File: src/rtl/hvac_zone_ctrl.sv
// hvac_zone_ctrl: multi-zone HVAC controller. Each zone has its own FSM
// (OFF/IDLE/HEATING/COOLING/LOCKOUT) with a hysteresis thermostat,
// compressor minimum run time and post-run lockout.
//
// Ports:
//   clk      - system clock, rising edge
//   reset    - asynchronous active-low reset
//   on_i     - per-zone turn-on pulse
//   off_i    - per-zone turn-off pulse
//   heat_i   - per-zone select-heat pulse
//   cool_i   - per-zone select-cool pulse
//   temp_i   - per-zone temperature, zone z at [z*TW +: TW]
//   setpt_i  - per-zone setpoint, same packing
//   power_o  - zone enabled (registered)
//   heat_o   - heater drive (registered)
//   cool_o   - compressor drive (registered)
//   fan_o    - fan drive (registered)
//   state_o  - per-zone state code, zone z at [z*3 +: 3]
module hvac_zone_ctrl #(
  parameter int unsigned NZ      = 2,
  parameter int unsigned TW      = 8,
  parameter int unsigned HYST    = 2,
  parameter int unsigned MIN_RUN = 16,
  parameter int unsigned LOCKOUT = 8
) (
  input  logic              clk,
  input  logic              reset,
  input  logic [NZ-1:0]     on_i,
  input  logic [NZ-1:0]     off_i,
  input  logic [NZ-1:0]     heat_i,
  input  logic [NZ-1:0]     cool_i,
  input  logic [NZ*TW-1:0]  temp_i,
  input  logic [NZ*TW-1:0]  setpt_i,
  output logic [NZ-1:0]     power_o,
  output logic [NZ-1:0]     heat_o,
  output logic [NZ-1:0]     cool_o,
  output logic [NZ-1:0]     fan_o,
  output logic [NZ*3-1:0]   state_o
);

  localparam int unsigned CNT_SPAN = (MIN_RUN > LOCKOUT) ? MIN_RUN : LOCKOUT;
  localparam int unsigned CW       = $clog2(CNT_SPAN + 1);
  localparam int unsigned XW       = TW + 1;

  localparam logic [XW-1:0] HYST_X    = XW'(HYST);
  localparam logic [XW-1:0] TMAX_X    = {1'b0, {TW{1'b1}}};
  localparam logic [CW-1:0] RUN_LAST  = CW'(MIN_RUN - 1);
  localparam logic [CW-1:0] LOCK_LAST = CW'(LOCKOUT - 1);

  typedef enum logic [2:0] {
    ST_OFF     = 3'd0,
    ST_IDLE    = 3'd1,
    ST_HEATING = 3'd2,
    ST_COOLING = 3'd3,
    ST_LOCKOUT = 3'd4
  } state_e;

  typedef enum logic {
    MODE_HEAT = 1'b0,
    MODE_COOL = 1'b1
  } mode_e;

  for (genvar z = 0; z < NZ; z++) begin : g_zone
    state_e        state, state_nxt;
    mode_e         mode, mode_nxt;
    logic          pend, pend_nxt;
    logic [CW-1:0] cnt, cnt_nxt;
    logic          power_q, heat_q, cool_q, fan_q;
    logic          power_nxt, heat_nxt, cool_nxt, fan_nxt;
    logic [XW-1:0] temp_x, setpt_x, lo_x, hi_x;
    logic          run_done, lock_done;

    assign temp_x  = {1'b0, temp_i[z*TW +: TW]};
    assign setpt_x = {1'b0, setpt_i[z*TW +: TW]};

    // Hysteresis thresholds, saturating at the ends of the TW-bit range
    always_comb begin
      lo_x = '0;
      hi_x = TMAX_X;
      if (setpt_x > HYST_X) lo_x = setpt_x - HYST_X;
      if ((setpt_x + HYST_X) < TMAX_X) hi_x = setpt_x + HYST_X;
    end

    // One dwell counter serves as run_cnt in HEATING/COOLING and lock_cnt in
    // LOCKOUT; it clears on every state change.
    assign run_done  = (cnt >= RUN_LAST);
    assign lock_done = (cnt >= LOCK_LAST);

    // Next-state, mode, pending-off, counter and output decode
    always_comb begin
      state_nxt = state;
      mode_nxt  = mode;
      pend_nxt  = 1'b0;
      cnt_nxt   = cnt;

      if (cool_i[z])      mode_nxt = MODE_COOL;
      else if (heat_i[z]) mode_nxt = MODE_HEAT;

      unique case (state)
        ST_OFF: begin
          if (on_i[z] && !off_i[z]) state_nxt = ST_IDLE;
        end
        ST_IDLE: begin
          // Uses the mode held before this cycle's mode command
          if (off_i[z])                                    state_nxt = ST_OFF;
          else if (mode == MODE_HEAT && temp_x <= lo_x)    state_nxt = ST_HEATING;
          else if (mode == MODE_COOL && temp_x >= hi_x)    state_nxt = ST_COOLING;
        end
        ST_HEATING: begin
          if (off_i[z]) begin
            state_nxt = ST_LOCKOUT;
            pend_nxt  = 1'b1;
          end else if (run_done && (temp_x >= setpt_x || mode != MODE_HEAT)) begin
            state_nxt = ST_LOCKOUT;
          end
        end
        ST_COOLING: begin
          if (off_i[z]) begin
            state_nxt = ST_LOCKOUT;
            pend_nxt  = 1'b1;
          end else if (run_done && (temp_x <= setpt_x || mode != MODE_COOL)) begin
            state_nxt = ST_LOCKOUT;
          end
        end
        ST_LOCKOUT: begin
          // off beats on when both arrive together
          if (off_i[z])     pend_nxt = 1'b1;
          else if (on_i[z]) pend_nxt = 1'b0;
          else              pend_nxt = pend;
          if (lock_done) state_nxt = pend_nxt ? ST_OFF : ST_IDLE;
        end
        default: state_nxt = ST_OFF;
      endcase

      if (state_nxt != state)  cnt_nxt = '0;
      else if (cnt != '1)      cnt_nxt = cnt + CW'(1);

      power_nxt = (state_nxt != ST_OFF);
      heat_nxt  = (state_nxt == ST_HEATING);
      cool_nxt  = (state_nxt == ST_COOLING);
      fan_nxt   = (state_nxt == ST_HEATING) || (state_nxt == ST_COOLING) ||
                  (state_nxt == ST_LOCKOUT);
    end

    // State and output registers
    always_ff @(posedge clk or negedge reset) begin
      if (!reset) begin
        state   <= ST_OFF;
        mode    <= MODE_HEAT;
        pend    <= 1'b0;
        cnt     <= '0;
        power_q <= 1'b0;
        heat_q  <= 1'b0;
        cool_q  <= 1'b0;
        fan_q   <= 1'b0;
      end else begin
        state   <= state_nxt;
        mode    <= mode_nxt;
        pend    <= pend_nxt;
        cnt     <= cnt_nxt;
        power_q <= power_nxt;
        heat_q  <= heat_nxt;
        cool_q  <= cool_nxt;
        fan_q   <= fan_nxt;
      end
    end

    assign power_o[z]        = power_q;
    assign heat_o[z]         = heat_q;
    assign cool_o[z]         = cool_q;
    assign fan_o[z]          = fan_q;
    assign state_o[z*3 +: 3] = state;
  end

endmodule
File: config.mk
export PLATFORM = asap7
export DESIGN_NAME = hvac_zone_ctrl
export DESIGN_NICKNAME = d
export VERILOG_FILES = /design/src/rtl/hvac_zone_ctrl.sv
export SDC_FILE = /design/constraint.sdc
export NUM_CORES = 1
export LEC_CHECK = 0
export ABC_CLOCK_PERIOD_IN_PS = 440
export BUFFER_PORTS_ARGS = -buffer_cell BUFx4_ASAP7_75t_R
export CAP_MARGIN = 20
export CORE_MARGIN = 1
export CORE_UTILIZATION = 58
export CORNER = TC
export DETAILED_ROUTE_END_ITERATION = 8
export PLACE_DENSITY = 0.81
export RECOVER_POWER = 25
export SKIP_LAST_GASP = 1
export SYNTH_ARGS = -nofsm -noshare
export SYNTH_HDL_FRONTEND = slang
export SYNTH_SLANG_ARGS = --single-unit
export TNS_END_PERCENT = 50
File: constraint.sdc
# times in ps, capacitances in fF
create_clock -name clk -period 440 [get_ports clk]
set_clock_uncertainty 20 [all_clocks]
set_input_delay 44 -clock clk [delete_from_list [all_inputs] [get_ports clk]]
set_output_delay 44 -clock clk [all_outputs]
set_load 3 [all_outputs]
# --- Yosys cells after proc, flatten, opt, wreduce, memory -nomap -nowiden ---
# Index checks and enable logic that the tools add are counted.
word_totals:
  in_bits: 42
  register_bits: 28
  wordCells: 132
  output_inout_bits: 14
classes:
  eq_ne: 18
  n_reduce_logical: 30
  n_addsub: 6
  n_bitwise: 2
  n_mux: 44
  magnitude_cmp: 16
ops:
  columns: ["op", "n"]
  rows:
  - ["$mux W3", 18]
  - ["$mux W9", 4]
  - ["$pmux W3 S5", 2]
  - ["$eq A3 B2 Y1 const B", 8]
  - ["$mux W5", 4]
  - ["$add A8 B2 Y9 const B", 2]
  - ["$ge A8 B9 Y1", 2]
  - ["$le A8 B9 Y1", 2]
  - ["$lt A9 B8 Y1 const B", 2]
  - ["$sub A8 B2 Y9 const B", 2]
  - ["$ge A8 B8 Y1", 2]
  - ["$gt A8 B2 Y1 const B", 2]
  - ["$le A8 B8 Y1", 2]
  - ["$mux W1", 14]
  - ["$eq A3 B3 Y1 const B", 4]
  - ["$add A5 B1 Y5 const B", 2]
  - ["$ge A5 B3 Y1 const B", 2]
  - ["$ge A5 B4 Y1 const B", 2]
  - ["$logic_and A1 B1 Y1", 10]
  - ["$ne A5 B5 Y1 const B", 2]
  - ["$logic_or A1 B1 Y1", 8]
  - ["$reduce_bool A2 Y1", 4]
  - ["$eq A3 B1 Y1 const B", 2]
  - ["$logic_not A3 Y1", 2]
  - ["6 further kinds", 12]

# --- Depth between registers and ports, before layout ---
# Gate-level depths: netlist of run 1.
logic_depth:
  word_depth: 12
  mapped_depth: 12
  ltp_nobuf: 10

# --- Worst setup path before layout of run 1 ---
# No wires, ideal clock.
synth_timing:
  path_kind: "input to register"
  from: "input port setpt_i[12]"
  to: "register g_zone[1].cnt[2]"
  required_time_ps: 400.3
  path_buffers: 1
  setup_ps: 19.7
  t_arrival_ps: 384.4
  setup_slack_ps: 15.9
  stages: 10
  path_cell_list: "BUFx6f -> OR5x1 -> XNOR2x1 -> OR5x1 -> OA211x2 -> OA31x2 -> AOI211x1 -> AO221x1 -> AND5x2 -> AND3x2"
synth_via:
  elab_chain_len: 11
  word_cells_on_any_way: 27
  classes_between: "add/sub (2); order compare (6); eq/ne (1); mux (11); reduce/logical (7)"
synth_rtl:
  columns: ["item", "line", "source"]
  rows:
  - ["from (decl)", "33", "input logic [NZ*TW-1:0] setpt_i,"]
  - ["$add A8 B2 Y9", "81", "if ((setpt_x + HYST_X) < TMAX_X) hi_x = setpt_x + HYST_X;"]
  - ["$lt A9 B8 Y1", "81", null]
  - ["$mux W9", "81", null]
  - ["$ge A8 B9 Y1", "107", "else if (mode == MODE_COOL && temp_x >= hi_x) state_nxt = ST_COOLING;"]
  - ["$logic_and A1 B1 Y1", "107", null]
  - ["$mux W3", "107", null]
  - ["$mux W3", "106", "else if (mode == MODE_HEAT && temp_x <= lo_x) state_nxt = ST_HEATING;"]
  - ["$mux W3", "105", "if (off_i[z]) state_nxt = ST_OFF;"]
  - ["$pmux W3 S5 (*)", "99", "unique case (state)"]
  - ["$ne A3 B3 Y1 (*)", "135", "if (state_nxt != state) cnt_nxt = '0;"]
  - ["$mux W5 / $reduce_bool A2 Y1 (equally long branches)", null, null]
  - ["to (signal assigned)", "160", "cnt <= cnt_nxt;"]
  - ["to (decl)", "67", "logic [CW-1:0] cnt, cnt_nxt;"]
# Every way passes the cells marked *; elsewhere a longest branch is shown, timed or not.
# A chain may end at the register's enable or synchronous reset.

# --- Worst setup path in the final report of run 1 ---
layout_timing:
  from: "register g_zone[0].cnt[1]"
  to: "register g_zone[0].cnt[4]"
layout_via:
  elab_chain_len: 7
  word_cells_on_any_way: 16
  classes_between: "add/sub (1); order compare (2); eq/ne (2); mux (8); reduce/logical (3)"
layout_rtl:
  columns: ["item", "line", "source"]
  rows:
  - ["from (decl)", "67", null]
  - ["from (signal assigned)", "160", null]
  - ["$ge A5 B4 Y1", "86", "assign run_done = (cnt >= RUN_LAST);"]
  - ["$logic_and A1 B1 Y1 (on tied branches)", "121, 113", null]
  - ["$mux W3 (on tied branches)", "121, 113", null]
  - ["$mux W3 (on tied branches)", "118, 110", null]
  - ["$pmux W3 S5", "99", null]
  - ["$ne A3 B3 Y1", "135", null]
  - ["$mux W5 / $reduce_bool A2 Y1 (equally long branches)", null, null]
# Parallel ways exist; a longest one is shown, timed or not. The select of a mux whose other input is x is not followed.

==> results by group, run 1 <==
Critical path
  • WP data required: 458 ps
  • CP Launch Type: register
  • Reg2reg end: g_zone[0].cnt[4]$_DFFE_PN0P_
  • CP Class: register to register
  • Launching point of the worst reg2reg path: g_zone[0].cnt[1]$_DFFE_PN0P_
  • R2r setup slk: 31 ps
  • Worst EP arrival: 427 ps
  • Critical Path Sink Type: register
  • Reg2reg path depth: 10
  • Max Fanout on Critical Path: 5

STA
  • Post-layout min period: 409 ps
  • Max-slew violation count: 0
  • Worst-margin pin slew: 118 ps
  • Setup_tns: 0 ps
  • Final Hold Violating Endpoints: 0
  • RSZ-0062 raised after global routing: false
  • Final Setup Violations: 0
  • Max Freq: 2440 MHz
  • Worst hold slack: 4.40 ps
  • Slew headroom: 63.0%
  • Final worst-path cycle share: 93.0%

Route
  • Via/cell ratio: 7.13
  • DR iter-0 viols: 107
  • Routed Antenna Nets: 0
  • Via count: 4485
  • DR DRC count: 0
  • DRT Wirelength: 1050 µm
  • WL per Instance: 1.67 µm
  • First-pass DRT Iterations: 4

CTS
  • CTS resizes: 0
  • # clock sinks: 28
  • Clock transition at the registers of the reported paths: 44 ps
  • Clock Latency Late Sink: 52 ps
  • CTS Buf Count: 3
  • Root buffer cell: BUFx2
  • H-tree Lvls: 1
  • Clk buf depth: 2
  • CTS tree: built

Synth
  • Post-synthesis compound-gate area fraction: 30.1%
  • #FFs+latches synth: 28
  • Synth area leader: DFFASRHQNx1
  • Largest cells by area after synthesis: DFFASRHQNx1 (19%), XNOR2x2 (5.2%), INVx1 (4.9%)
  • Average cell area after synthesis: 0.119 µm²
  • Synth Flop Type: DFFASRHQNx1
  • XOR/XNOR share of the synthesized area: 8.47%
  • Most common cell in the synthesized netlist: INVx1
  • Adder-Cell Fraction of Synth Area: 0.941%
  • Simple-gate portion of the synthesized area: 30.8%
  • Yosys top cell area share: 19.0%
  • Synth cell count leaders: INVx1 (62), DFFASRHQNx1 (28), AND3x1 (26), AO21x1 (26), NAND2x1 (26)
  • Combinational family with the most area after synthesis: simple AND/OR/NAND/NOR gates
  • Mapped Area: 55.8 µm²
  • Yosys cell types: 49
  • Register area share after synthesis: 19.0%
  • Syn. warnings: 1
  • Async set or reset register ratio after synthesis: 100%
  • Post-Syn Instances: 469

Power and ir drop
  • Total power: 405 µW
  • P per Cell Area: 6180 nW/µm²
  • Pleak: 50.0 nW
  • Peak VDD IR: 2990 µV

Min path
  • Worst Hold Class: primary input to register
  • Hold Path Stages: 4
  • Worst Hold Path EP: g_zone[1].mode$_DFFE_PN0P_
  • Hold Crit Start: cool_i[1]

Cells and area
  • Antenna Cells: 0
  • Share of cells above drive strength 1: 42.4%
  • Final Instance Area: 65.4 µm²
  • Non-Filler Instances: 629
  • Fillcell total: 541
  • Layout Nets: 600
  • Synth-to-Final Area Change: 17.3%

Floorplanning
  • Initial Util: 58.7%
  • Die area: 139 µm²
  • Die H: 11.8 µm
  • Die W: 11.8 µm
  • Core Region: 95.0 µm²
  • FP Rows: 36
  • IO Pins: 56

Placement
  • Detailed Place HPWL: 877 µm
  • Dpl cells: 615
  • Final GP Congestion: 0.533
  • Number of buffers added on ports: 55
  • Post-DP Area: 64.3 µm²

GRT
  • First-pass GRT wire length: 1800 µm
  • Largest net degree at the start of global routing: 29
  • GRT overflow: 0
  • Vias in the first global route: 4235
  • Global-route usage over all layers: 9.40%

Status
  • Status: finished clean

Job
  • MaxCap Viol Count: 0
-- per-layer routing --
metal / wire length (µm) / track usage, % / vias to the layer above
M1: - / - / 1810
M5: 24 / 1.36 / 0
M3: 528 / 20.3 / 260
M4: 102 / 1.89 / 28
M6: 0 / 0 / 0
M2: 393 / 21.8 / 2387
M7: 0 / 0 / -
-- what timing repair did --
item	CTS	global route
setup buffers	0	0
hold endpoints to repair	31	2
hold buffers	8	2
-- cell usage in the layout (no fill, tap or decap), types with 6 or more instances in the layout --
master,Yosys,routed
XOR2x2,6,6
OA211x2,21,21
TIEHIx1,1,28
AND4x1,12,12
OAI21x1,15,15
BUFx4,0,55
AO221x1,8,8
BUFx3,3,20
AO32x1,8,8
OR2x2,15,15
BUFx6f,5,6
OR3x1,17,17
NAND2x1,26,26
AND2x2,25,25
DFFASRHQNx1,28,28
NOR2x1,16,16
BUFx2,25,13
OR4x1,7,7
AO22x1,6,6
INVx1,62,62
AO21x1,26,26
OA21x2,22,22
AND3x1,26,26
XNOR2x2,18,18
NOR3x1,6,6
-- cell type report --
cell class | instances | area [µm²] | area share (%)
multi-input combinational | 341 | 39.2 | 60.0
sequential | 28 | 10.6 | 16.2
timing repair buffer | 91 | 8.97 | 13.7
inverter | 65 | 2.89 | 4.41
tap | 72 | 2.10 | 3.21
tie | 28 | 1.22 | 1.87
clock buffer | 4 | 0.394 | 0.602
-- through the flow --
step,util [%],worst slack [ps]
final,68.9,30.7
after global routing,68.9,18.4
after CTS,68.7,31.7
after detailed placement,67.7,-8.28
after global placement,67.7,1.02
after floorplan,-,15.9
-- report_power, final --
| group | leakage (nW) | total, mW | switching, mW | internal, mW |
|---|---|---|---|---|
| clock network | 0.443 | 0.0362 | 0.0215 | 0.0147 |
| registers | 4.34 | 0.115 | 0.0221 | 0.0924 |
| logic | 45.2 | 0.254 | 0.119 | 0.135 |
| total | 50.0 | 0.405 | 0.162 | 0.242 |
-- state kept, by name (all words and copies together) (netlist names) --
name	cells
g_zone.power_q	2
g_zone.fan_q	2
g_zone.cnt	10
g_zone.heat_q	2
g_zone.pend	2
g_zone.cool_q	2
g_zone.mode	2
g_zone.state	6
-- cells by family (layout without fill, tap and decap cells) --
group | Yosys count | after routing
buffers and inverters | 99 | 160
AOI/OAI and AO/OA | 134 | 134
DFF | 28 | 28
adders and majority gates | 4 | 4
other | 1 | 28
xor gates and xnor gates | 29 | 29
and+or+nand+nor | 174 | 174
-- how the worst max path moves through the flow --
stage	depth (start not counted)	startpoint	slack [ps]	endpoint
global route	10	g_zone[0].cnt[1]$_DFFE_PN0P_	18	g_zone[0].cnt[4]$_DFFE_PN0P_
floorplan	10	setpt_i[12]	16	g_zone[1].cnt[2]$_DFFE_PN0P_
finish	10	g_zone[0].cnt[1]$_DFFE_PN0P_	31	g_zone[0].cnt[4]$_DFFE_PN0P_
detailed placement	10	setpt_i[12]	-8	g_zone[1].cnt[2]$_DFFE_PN0P_
global placement	10	setpt_i[12]	1	g_zone[1].cnt[2]$_DFFE_PN0P_
CTS	10	g_zone[0].cnt[1]$_DFFE_PN0P_	32	g_zone[0].cnt[4]$_DFFE_PN0P_
-- worst max-delay path: stages (launching register included) --
cell and delay [ps]:
DFFASRHQNx1 78, OR3x1 48, AO32x1 37, OA21x2 24, OR4x1 44, AND2x2 27
AND3x1 20, AO221x1 31, AOI221x1 22, BUFx3 25, AND2x2 19
Power figures use the tool's default switching activity.
==> run 2, diff against run 1 <==
==> constraint.sdc (replaced) <==
# times in ps, capacitances in fF
create_clock -name clk -period 440 [get_ports clk]
set_clock_uncertainty 20 [all_clocks]
set_input_delay 22 -clock clk [delete_from_list [all_inputs] [get_ports clk]]
set_output_delay 22 -clock clk [all_outputs]
set_load 3 [all_outputs]
==> run 2 against run 1 <==
Combinational power shrank 2%. Global-route usage shrank 0.088 points. Register-to-register slack is essentially flat. Sequential share of layout area grew 0.26 points. Critical endpoint is now g_zone[0].cnt[2]$_DFFE_PN0P_.
==> results by group, run 2 (synthesis results as in run 1) <==
GRT
  • Busiest layer in global routing: M2
  • M4 global-route usage: 2.06% (+0.17 points)
  • Largest net degree at the start of global routing: 29 (unchanged)
  • Global-route usage over all layers: 9.31% (-0.088 points)
  • GR Util M2: 22.2% (+0.40 points)
  • First-pass GRT wire length: 1790 µm (-0.44%)
  • M3 usage: 19.4% (-0.94 points)
  • GRT overflow: 0 (unchanged)
  • Vias in the first global route: 4150 (-2.0%)

CTS
  • CTS resizes: 0 (unchanged)
  • Root buffer cell: BUFx2
  • # clock sinks: 28 (unchanged)
  • Clock transition at the registers of the reported paths: 47 ps (+2 ps)
  • CTS tree: built
  • CTS Buf Count: 3 (unchanged)
  • H-tree Lvls: 1 (unchanged)
  • Clk buf depth: 2 (unchanged)
  • Clock Latency Late Sink: 52 ps (about the same)

STA
  • Post-layout min period: 409 ps (-0.415 ps)
  • Final Hold Violating Endpoints: 0 (unchanged)
  • Final Setup Violations: 0 (unchanged)
  • Final worst-path cycle share: 92.9% (-0.094 points)
  • Max-slew violation count: 0 (unchanged)
  • Max Freq: 2450 MHz (+0.10%)
  • Setup_tns: 0 ps (unchanged)
  • Slew headroom: 61.4% (-1.6 points)
  • Worst-margin pin slew: 124 ps (+5.14 ps)
  • Worst Slack Setup Final: 31.1 ps (+0.415 ps)
  • RSZ-0062 raised after global routing: false

Route
  • DRT Wirelength: 1050 µm (-0.19%)
  • Routed Antenna Nets: 0 (unchanged)
  • DR iter-0 viols: 156 (+46%)
  • First-pass DRT Iterations: 4 (unchanged)
  • WL per Instance: 1.68 µm (+0.77%)
  • DR DRC count: 0 (unchanged)
  • Via count: 4509 (+0.54%)
  • Via/cell ratio: 7.24 (+1.5%)

Floorplanning
  • FP Rows: 36 (unchanged)
  • Die area: 139 µm² (unchanged)
  • Core Region: 95.0 µm² (unchanged)
  • IO Pins: 56 (unchanged)
  • Die H: 11.8 µm (unchanged)
  • Initial Util: 58.7% (unchanged)
  • Die W: 11.8 µm (unchanged)

Critical path
  • Critical Path Sink Type: register
  • CP Class: register to register
  • CP Launch Type: register
  • Reg2reg path depth: 9 (-1)
  • Worst EP arrival: 425 ps (-2 ps)
  • Max Fanout on Critical Path: 5 (unchanged)
  • WP data required: 456 ps (-2 ps)

Cells and area
  • Commonest non-fill, non-tap cells in the layout: INVx1 (62), BUFx4 (55), DFFASRHQNx1 (28), TIEHIx1 (28)
  • Most common cell after layout, fill and taps aside: INVx1
  • Fillcell total: 547 (+1.1%)
  • Share of cells above drive strength 1: 41.7% (-0.63 points)
  • Most flop-heavy register: g_zone.cnt
  • Largest regs: g_zone.cnt (10), g_zone.state (6)
  • Synth-to-Final Area Change: 15.5%
  • Largest register FFs: 10 (unchanged)
  • Layout Nets: 594 (-1.0%)
  • Antenna Cells: 0 (unchanged)

Power and ir drop
  • Total power: 400 µW (-1.2%)
  • P per Cell Area: 6210 nW/µm² (+0.37%)
  • Pleak: 48.5 nW (-3.1%)
  • Peak VDD IR: 3560 µV (+19%)

Placement
  • Number of buffers added on ports: 55 (unchanged)
  • Detailed Place HPWL: 867 µm (-1.0%)
  • Setup WS pre-CTS: 7.20 ps (+15.5 ps)
  • Final GP Congestion: 0.539 (+1.1%)

Job
  • MaxCap Viol Count: 0 (unchanged)

Status
  • Status: finished clean

Min path
  • Hold Path Stages: 5 (+1)
  • Worst Hold Class: primary input to register
[run 2: cell types whose count changed in the layout (fill, tap and decap cells not counted), sizes merged]
cell / delta
BUF: -6
[run 2: path summary, 6_finish.rpt]
kind | from | end | slack (ps)
min in group asynchronous | reset | g_zone[0].state[2]$_DFF_PN0_ | 11
max in group asynchronous | reset | g_zone[1].cnt[4]$_DFFE_PN0P_ | 354
hold / removal | heat_i[0] | g_zone[0].mode$_DFFE_PN0P_ | 1
hold reg to reg | g_zone[1].cnt[2]$_DFFE_PN0P_ | g_zone[1].cnt[2]$_DFFE_PN0P_ | 55
setup / recovery | g_zone[0].cnt[1]$_DFFE_PN0P_ | g_zone[0].cnt[2]$_DFFE_PN0P_ | 31
setup reg to reg | g_zone[0].cnt[1]$_DFFE_PN0P_ | g_zone[0].cnt[2]$_DFFE_PN0P_ | 31
[run 2: layout make-up]
cell class | instances | area, µm² | area share (%)
Clock buffer | 4 | 0.394 | 0.611
Inverter | 65 | 2.89 | 4.48
Multi-Input combinational cell | 341 | 39.2 | 60.9
Sequential cell | 28 | 10.6 | 16.5
Tap cell | 72 | 2.10 | 3.26
Tie cell | 28 | 1.22 | 1.90
Timing Repair Buffer | 85 | 7.95 | 12.3
[run 2: metal layers]
metal	wire, µm	vias up
M7	0	-
M6	0	0
M5	23	0
M4	96	30
M3	517	234
M2	410	2448
M1	-	1797
[run 2: worst max-delay path, cell delays in order, from the launching register on]
cell and delay, ps:
DFFASRHQNx1 79, OR3x1 48, AO32x1 37, OA21x2 24
OR4x1 44, AND2x2 27, AND3x1 20, AO221x1 32
AOI221x1 28, OA211x2 32
[run 2: timing repair]
| action | 4_1_cts | 5_1_grt |
|---|---|---|
| hold buffers | 20 | 0 |
| setup endpoints to repair | 0 | 0 |
| setup buffers | 0 | 0 |
| hold endpoints to repair | 34 | 0 |
[run 2: per-stage QoR]
step	area (µm²)	cells	utilization, %	hold WS (ps)
after floorplan	57.0	496	-	-19.2
after global placement	62.6	599	65.9	16.1
after detailed placement	62.6	599	65.9	16.4
after CTS	64.4	623	67.8	2.43
after global routing	64.4	623	67.8	2.37
final	64.4	623	67.8	1.30
[run 2: report_power, final]
part / internal (mW) / switching (mW) / leakage [nW]
logic: 0.130 / 0.119 / 43.7
registers: 0.0924 / 0.0222 / 4.34
clock network: 0.0147 / 0.0214 / 0.443
==> run 3, diff against run 2 <==
--- a/config.mk
+++ b/config.mk
@@ -5,6 +5,7 @@
 export SDC_FILE = /design/constraint.sdc
 export NUM_CORES = 1
 export LEC_CHECK = 0
+export ABC_AREA = 1
 export ABC_CLOCK_PERIOD_IN_PS = 440
 export BUFFER_PORTS_ARGS = -buffer_cell BUFx4_ASAP7_75t_R
 export CAP_MARGIN = 20
==> run 3 against run 2 <==
The run now ends with hold timing unresolved. Fmax is 16% higher. Sequential share of layout area is 0.56 points lower. Die area is 4.9% higher. Final area is 3.5% higher. Largest power group unchanged. Count of clock-buffer cells in the layout is 1 lower. Non-clock buffer count is 15 lower. Total power is 3.4% higher. Via count is 8.4% lower. Critical path type unchanged.
==> results by group, run 3 <==
Power and ir drop
  • Total power: 413 µW (+3.4%)
  • P per Cell Area: 6200 nW/µm² (-0.15%)
  • Pleak: 47.9 nW (-1.3%)
  • Peak VDD IR: 3720 µV (+4.4%)

Synth
  • Largest cells by area after synthesis: DFFASRHQNx1 (18%), NOR2x1 (9.3%), AOI21x1 (7.7%)
  • Yosys cell types: 38 (-22%)
  • Synth Flop Type: DFFASRHQNx1
  • Average cell area after synthesis: 0.113 µm² (-5.0%)
  • Yosys top cell area share: 18.0% (-1.1 points)
  • Register area share after synthesis: 18.0% (-1.1 points)
  • Most common cell in the synthesized netlist: INVx1
  • Post-Syn Instances: 523 (+12%)
  • Async set or reset register ratio after synthesis: 100% (unchanged)
  • Synth cell count leaders: INVx1 (91), NOR2x1 (63), NAND2x1 (41)
  • Synth area leader: DFFASRHQNx1
  • Syn. warnings: 1 (unchanged)
  • Mapped Area: 59.1 µm² (+6.0%)
  • #FFs+latches synth: 28 (unchanged)

Cells and area
  • Most common cell after layout, fill and taps aside: INVx1
  • Most flop-heavy register: g_zone.cnt
  • Non-Filler Instances: 671 (+7.7%)
  • Share of cells above drive strength 1: 32.5% (-9.2 points)
  • Fillcell total: 573 (+4.8%)
  • Largest regs: g_zone.cnt (10), g_zone.state (6)
  • Synth-to-Final Area Change: 12.8%
  • Commonest non-fill, non-tap cells in the layout: INVx1 (91), NOR2x1 (63), BUFx4 (55)
  • Layout Nets: 641 (+7.9%)
  • Antenna Cells: 0 (unchanged)
  • Largest register FFs: 10 (unchanged)

STA
  • Post-layout min period: 352 ps (-56.4 ps)
  • Max-slew violation count: 0 (unchanged)
  • Worst-margin pin slew: 119 ps (-4.37 ps)
  • Max Freq: 2840 MHz (+16%)
  • Final Setup Violations: 0 (unchanged)
  • Setup_tns: 0 ps (unchanged)
  • Final Hold Violating Endpoints: 3 (+3)
  • Final worst-path cycle share: 80.1% (-13 points)
  • RSZ-0062 raised after global routing: false
  • Worst hold slack: -0.948 ps (-2.25 ps)
  • Slew headroom: 62.8% (+1.4 points)

GRT
  • Vias in the first global route: 3980 (-4.1%)
  • Largest net degree at the start of global routing: 29 (unchanged)
  • First-pass GRT wire length: 1650 µm (-8.3%)
  • GRT overflow: 0 (unchanged)
  • Global-route usage over all layers: 8.15% (-1.2 points)

Floorplanning
  • Die area: 146 µm² (+4.9%)
  • IO Pins: 56 (unchanged)
  • Core Region: 100 µm² (+5.6%)
  • Die H: 12.1 µm (+2.4%)
  • FP Rows: 37 (+2.8%)
  • Die W: 12.1 µm (+2.4%)
  • Initial Util: 58.9% (+0.19 points)

Critical path
  • Worst EP arrival: 384 ps (-41 ps)
  • Reg2reg path depth: 10 (+1)
  • Critical Path Sink Type: register
  • Top cell by count, worst path: NOR2x1
  • WP data required: 472 ps (+16 ps)
  • Max incr delay on CP: 75 ps (-4 ps)
  • Launching point of the worst reg2reg path: g_zone[1].cnt[0]$_DFFE_PN0P_
  • Cell breakdown of the critical path: NOR2x1, AND3x1, NOR2x1, AOI21x1, NOR2x1, NAND2x1, AND2x2, OAI21x1, OAI21x1, NOR3x1
  • CP Launch Type: register
  • Slowest CP cell: DFFASRHQNx1
  • CP Class: register to register
  • R2r setup slk: 88 ps (+56 ps)
  • Reg2reg end: g_zone[1].cnt[1]$_DFFE_PN0P_
  • Max Fanout on Critical Path: 5 (unchanged)

Route
  • WL per Instance: 1.40 µm (-17%)
  • Via count: 4132 (-8.4%)
  • DR DRC count: 0 (unchanged)
  • Via/cell ratio: 6.16 (-15%)
  • DRT Wirelength: 941 µm (-10%)
  • WL M2: 362 µm (-12%)
  • Wire length on M4: 56 µm (-42%)
  • First-pass DRT Iterations: 2 (-2)
  • Wire length on M3: 489 µm (-5.4%)
  • Routed Antenna Nets: 0 (unchanged)
  • DR iter-0 viols: 82 (-47%)

Placement
  • Detailed Place HPWL: 840 µm (-3.1%)
  • Final GP Congestion: 0.522 (-3.3%)
  • Dpl cells: 653 (+9.0%)
  • Number of buffers added on ports: 55 (unchanged)

CTS
  • Clock Latency Late Sink: 51 ps (about the same)
  • Cts hold-fix bufs: 15 (-25%)
  • Root buffer cell: BUFx2
  • Clk buf depth: 2 (unchanged)
  • CTS tree: built
  • CTS Buf Count: 3 (unchanged)
  • Post-CTS Setup Bufs: 0 (unchanged)
  • # clock sinks: 28 (unchanged)
  • H-tree Lvls: 1 (unchanged)
  • Clock transition at the registers of the reported paths: 45 ps (-2 ps)
  • CTS resizes: 0 (unchanged)

Min path
  • Worst Hold Class: primary input to asynchronous set/reset pin

Status
  • Failing checks: hold timing
  • Status: finished with violations

Job
  • MaxCap Viol Count: 0 (unchanged)
[run 3: area by class of cell]
cell class	instances	area [µm²]	share of cell area, %
tie cells	28	1.22	1.84
clock buffers	3	0.219	0.328
inverters	102	4.67	7.00
repair buffers	70	6.71	10.1
well taps	74	2.16	3.24
multi-input cells	366	41.1	61.6
flip-flops and latches	28	10.6	15.9
[run 3: cells by family (layout without fill, tap and decap cells)]
| group | after synthesis | count (layout) | synth area share, % |
|---|---|---|---|
| XOR/XNOR | 32 | 32 | 8.76 |
| buffers and inverters | 128 | 175 | 12.5 |
| other | 1 | 28 | 0.0740 |
| AO/OA/AOI/OAI | 119 | 119 | 22.5 |
| AND/OR/NAND/NOR | 209 | 209 | 36.9 |
| flip-flops | 28 | 28 | 18.0 |
| adder cells (fa/ha/maj) | 6 | 6 | 1.33 |
[run 3: power by group]
| group | internal (mW) | switching (mW) |
|---|---|---|
| sequential | 0.0903 | 0.0137 |
| clock | 0.00719 | 0.0209 |
| combinational | 0.120 | 0.161 |
| total | 0.218 | 0.196 |
[run 3: layer usage]
metal	track usage, %	part of all wire, %
M7	0	0
M6	0	0
M5	2.18	3.5
M4	1.03	6.0
M3	17.3	52
M2	19.0	38
[run 3: critical path: cells and delay by family, from the launching register on]
family,cells,cell delay [ps]
flops,1,75
compound gates,3,86
simple gates,7,168
[run 3: worst max-delay path by stage]
stage | startpoint | endpoint | slack (ps) | cells after the start
5_1_grt | g_zone[1].cnt[1]$_DFFE_PN0P_ | g_zone[1].cnt[1]$_DFFE_PN0P_ | 73 | 10
6_report | g_zone[1].cnt[0]$_DFFE_PN0P_ | g_zone[1].cnt[1]$_DFFE_PN0P_ | 88 | 10
3_3_place_gp | setpt_i[2] | g_zone[0].cnt[2]$_DFFE_PN0P_ | 58 | 15
3_5_place_dp | setpt_i[2] | g_zone[0].cnt[1]$_DFFE_PN0P_ | 52 | 15
2_1_floorplan | setpt_i[2] | g_zone[0].cnt[0]$_DFFE_PN0P_ | 85 | 15
4_1_cts | g_zone[1].cnt[1]$_DFFE_PN0P_ | g_zone[1].cnt[1]$_DFFE_PN0P_ | 90 | 10
[run 3: through the flow]
step	area [µm²]	util, %	hold slack (ps)	worst slack, ps
2_1_floorplan	60.3	-	-19.2	85.3
3_3_place_gp	65.4	65.1	16.9	58.3
3_5_place_dp	65.4	65.1	17.3	52.0
4_1_cts	66.7	66.4	1.08	89.7
5_1_grt	66.7	66.4	1.25	72.8
6_report	66.7	66.4	-0.948	87.6
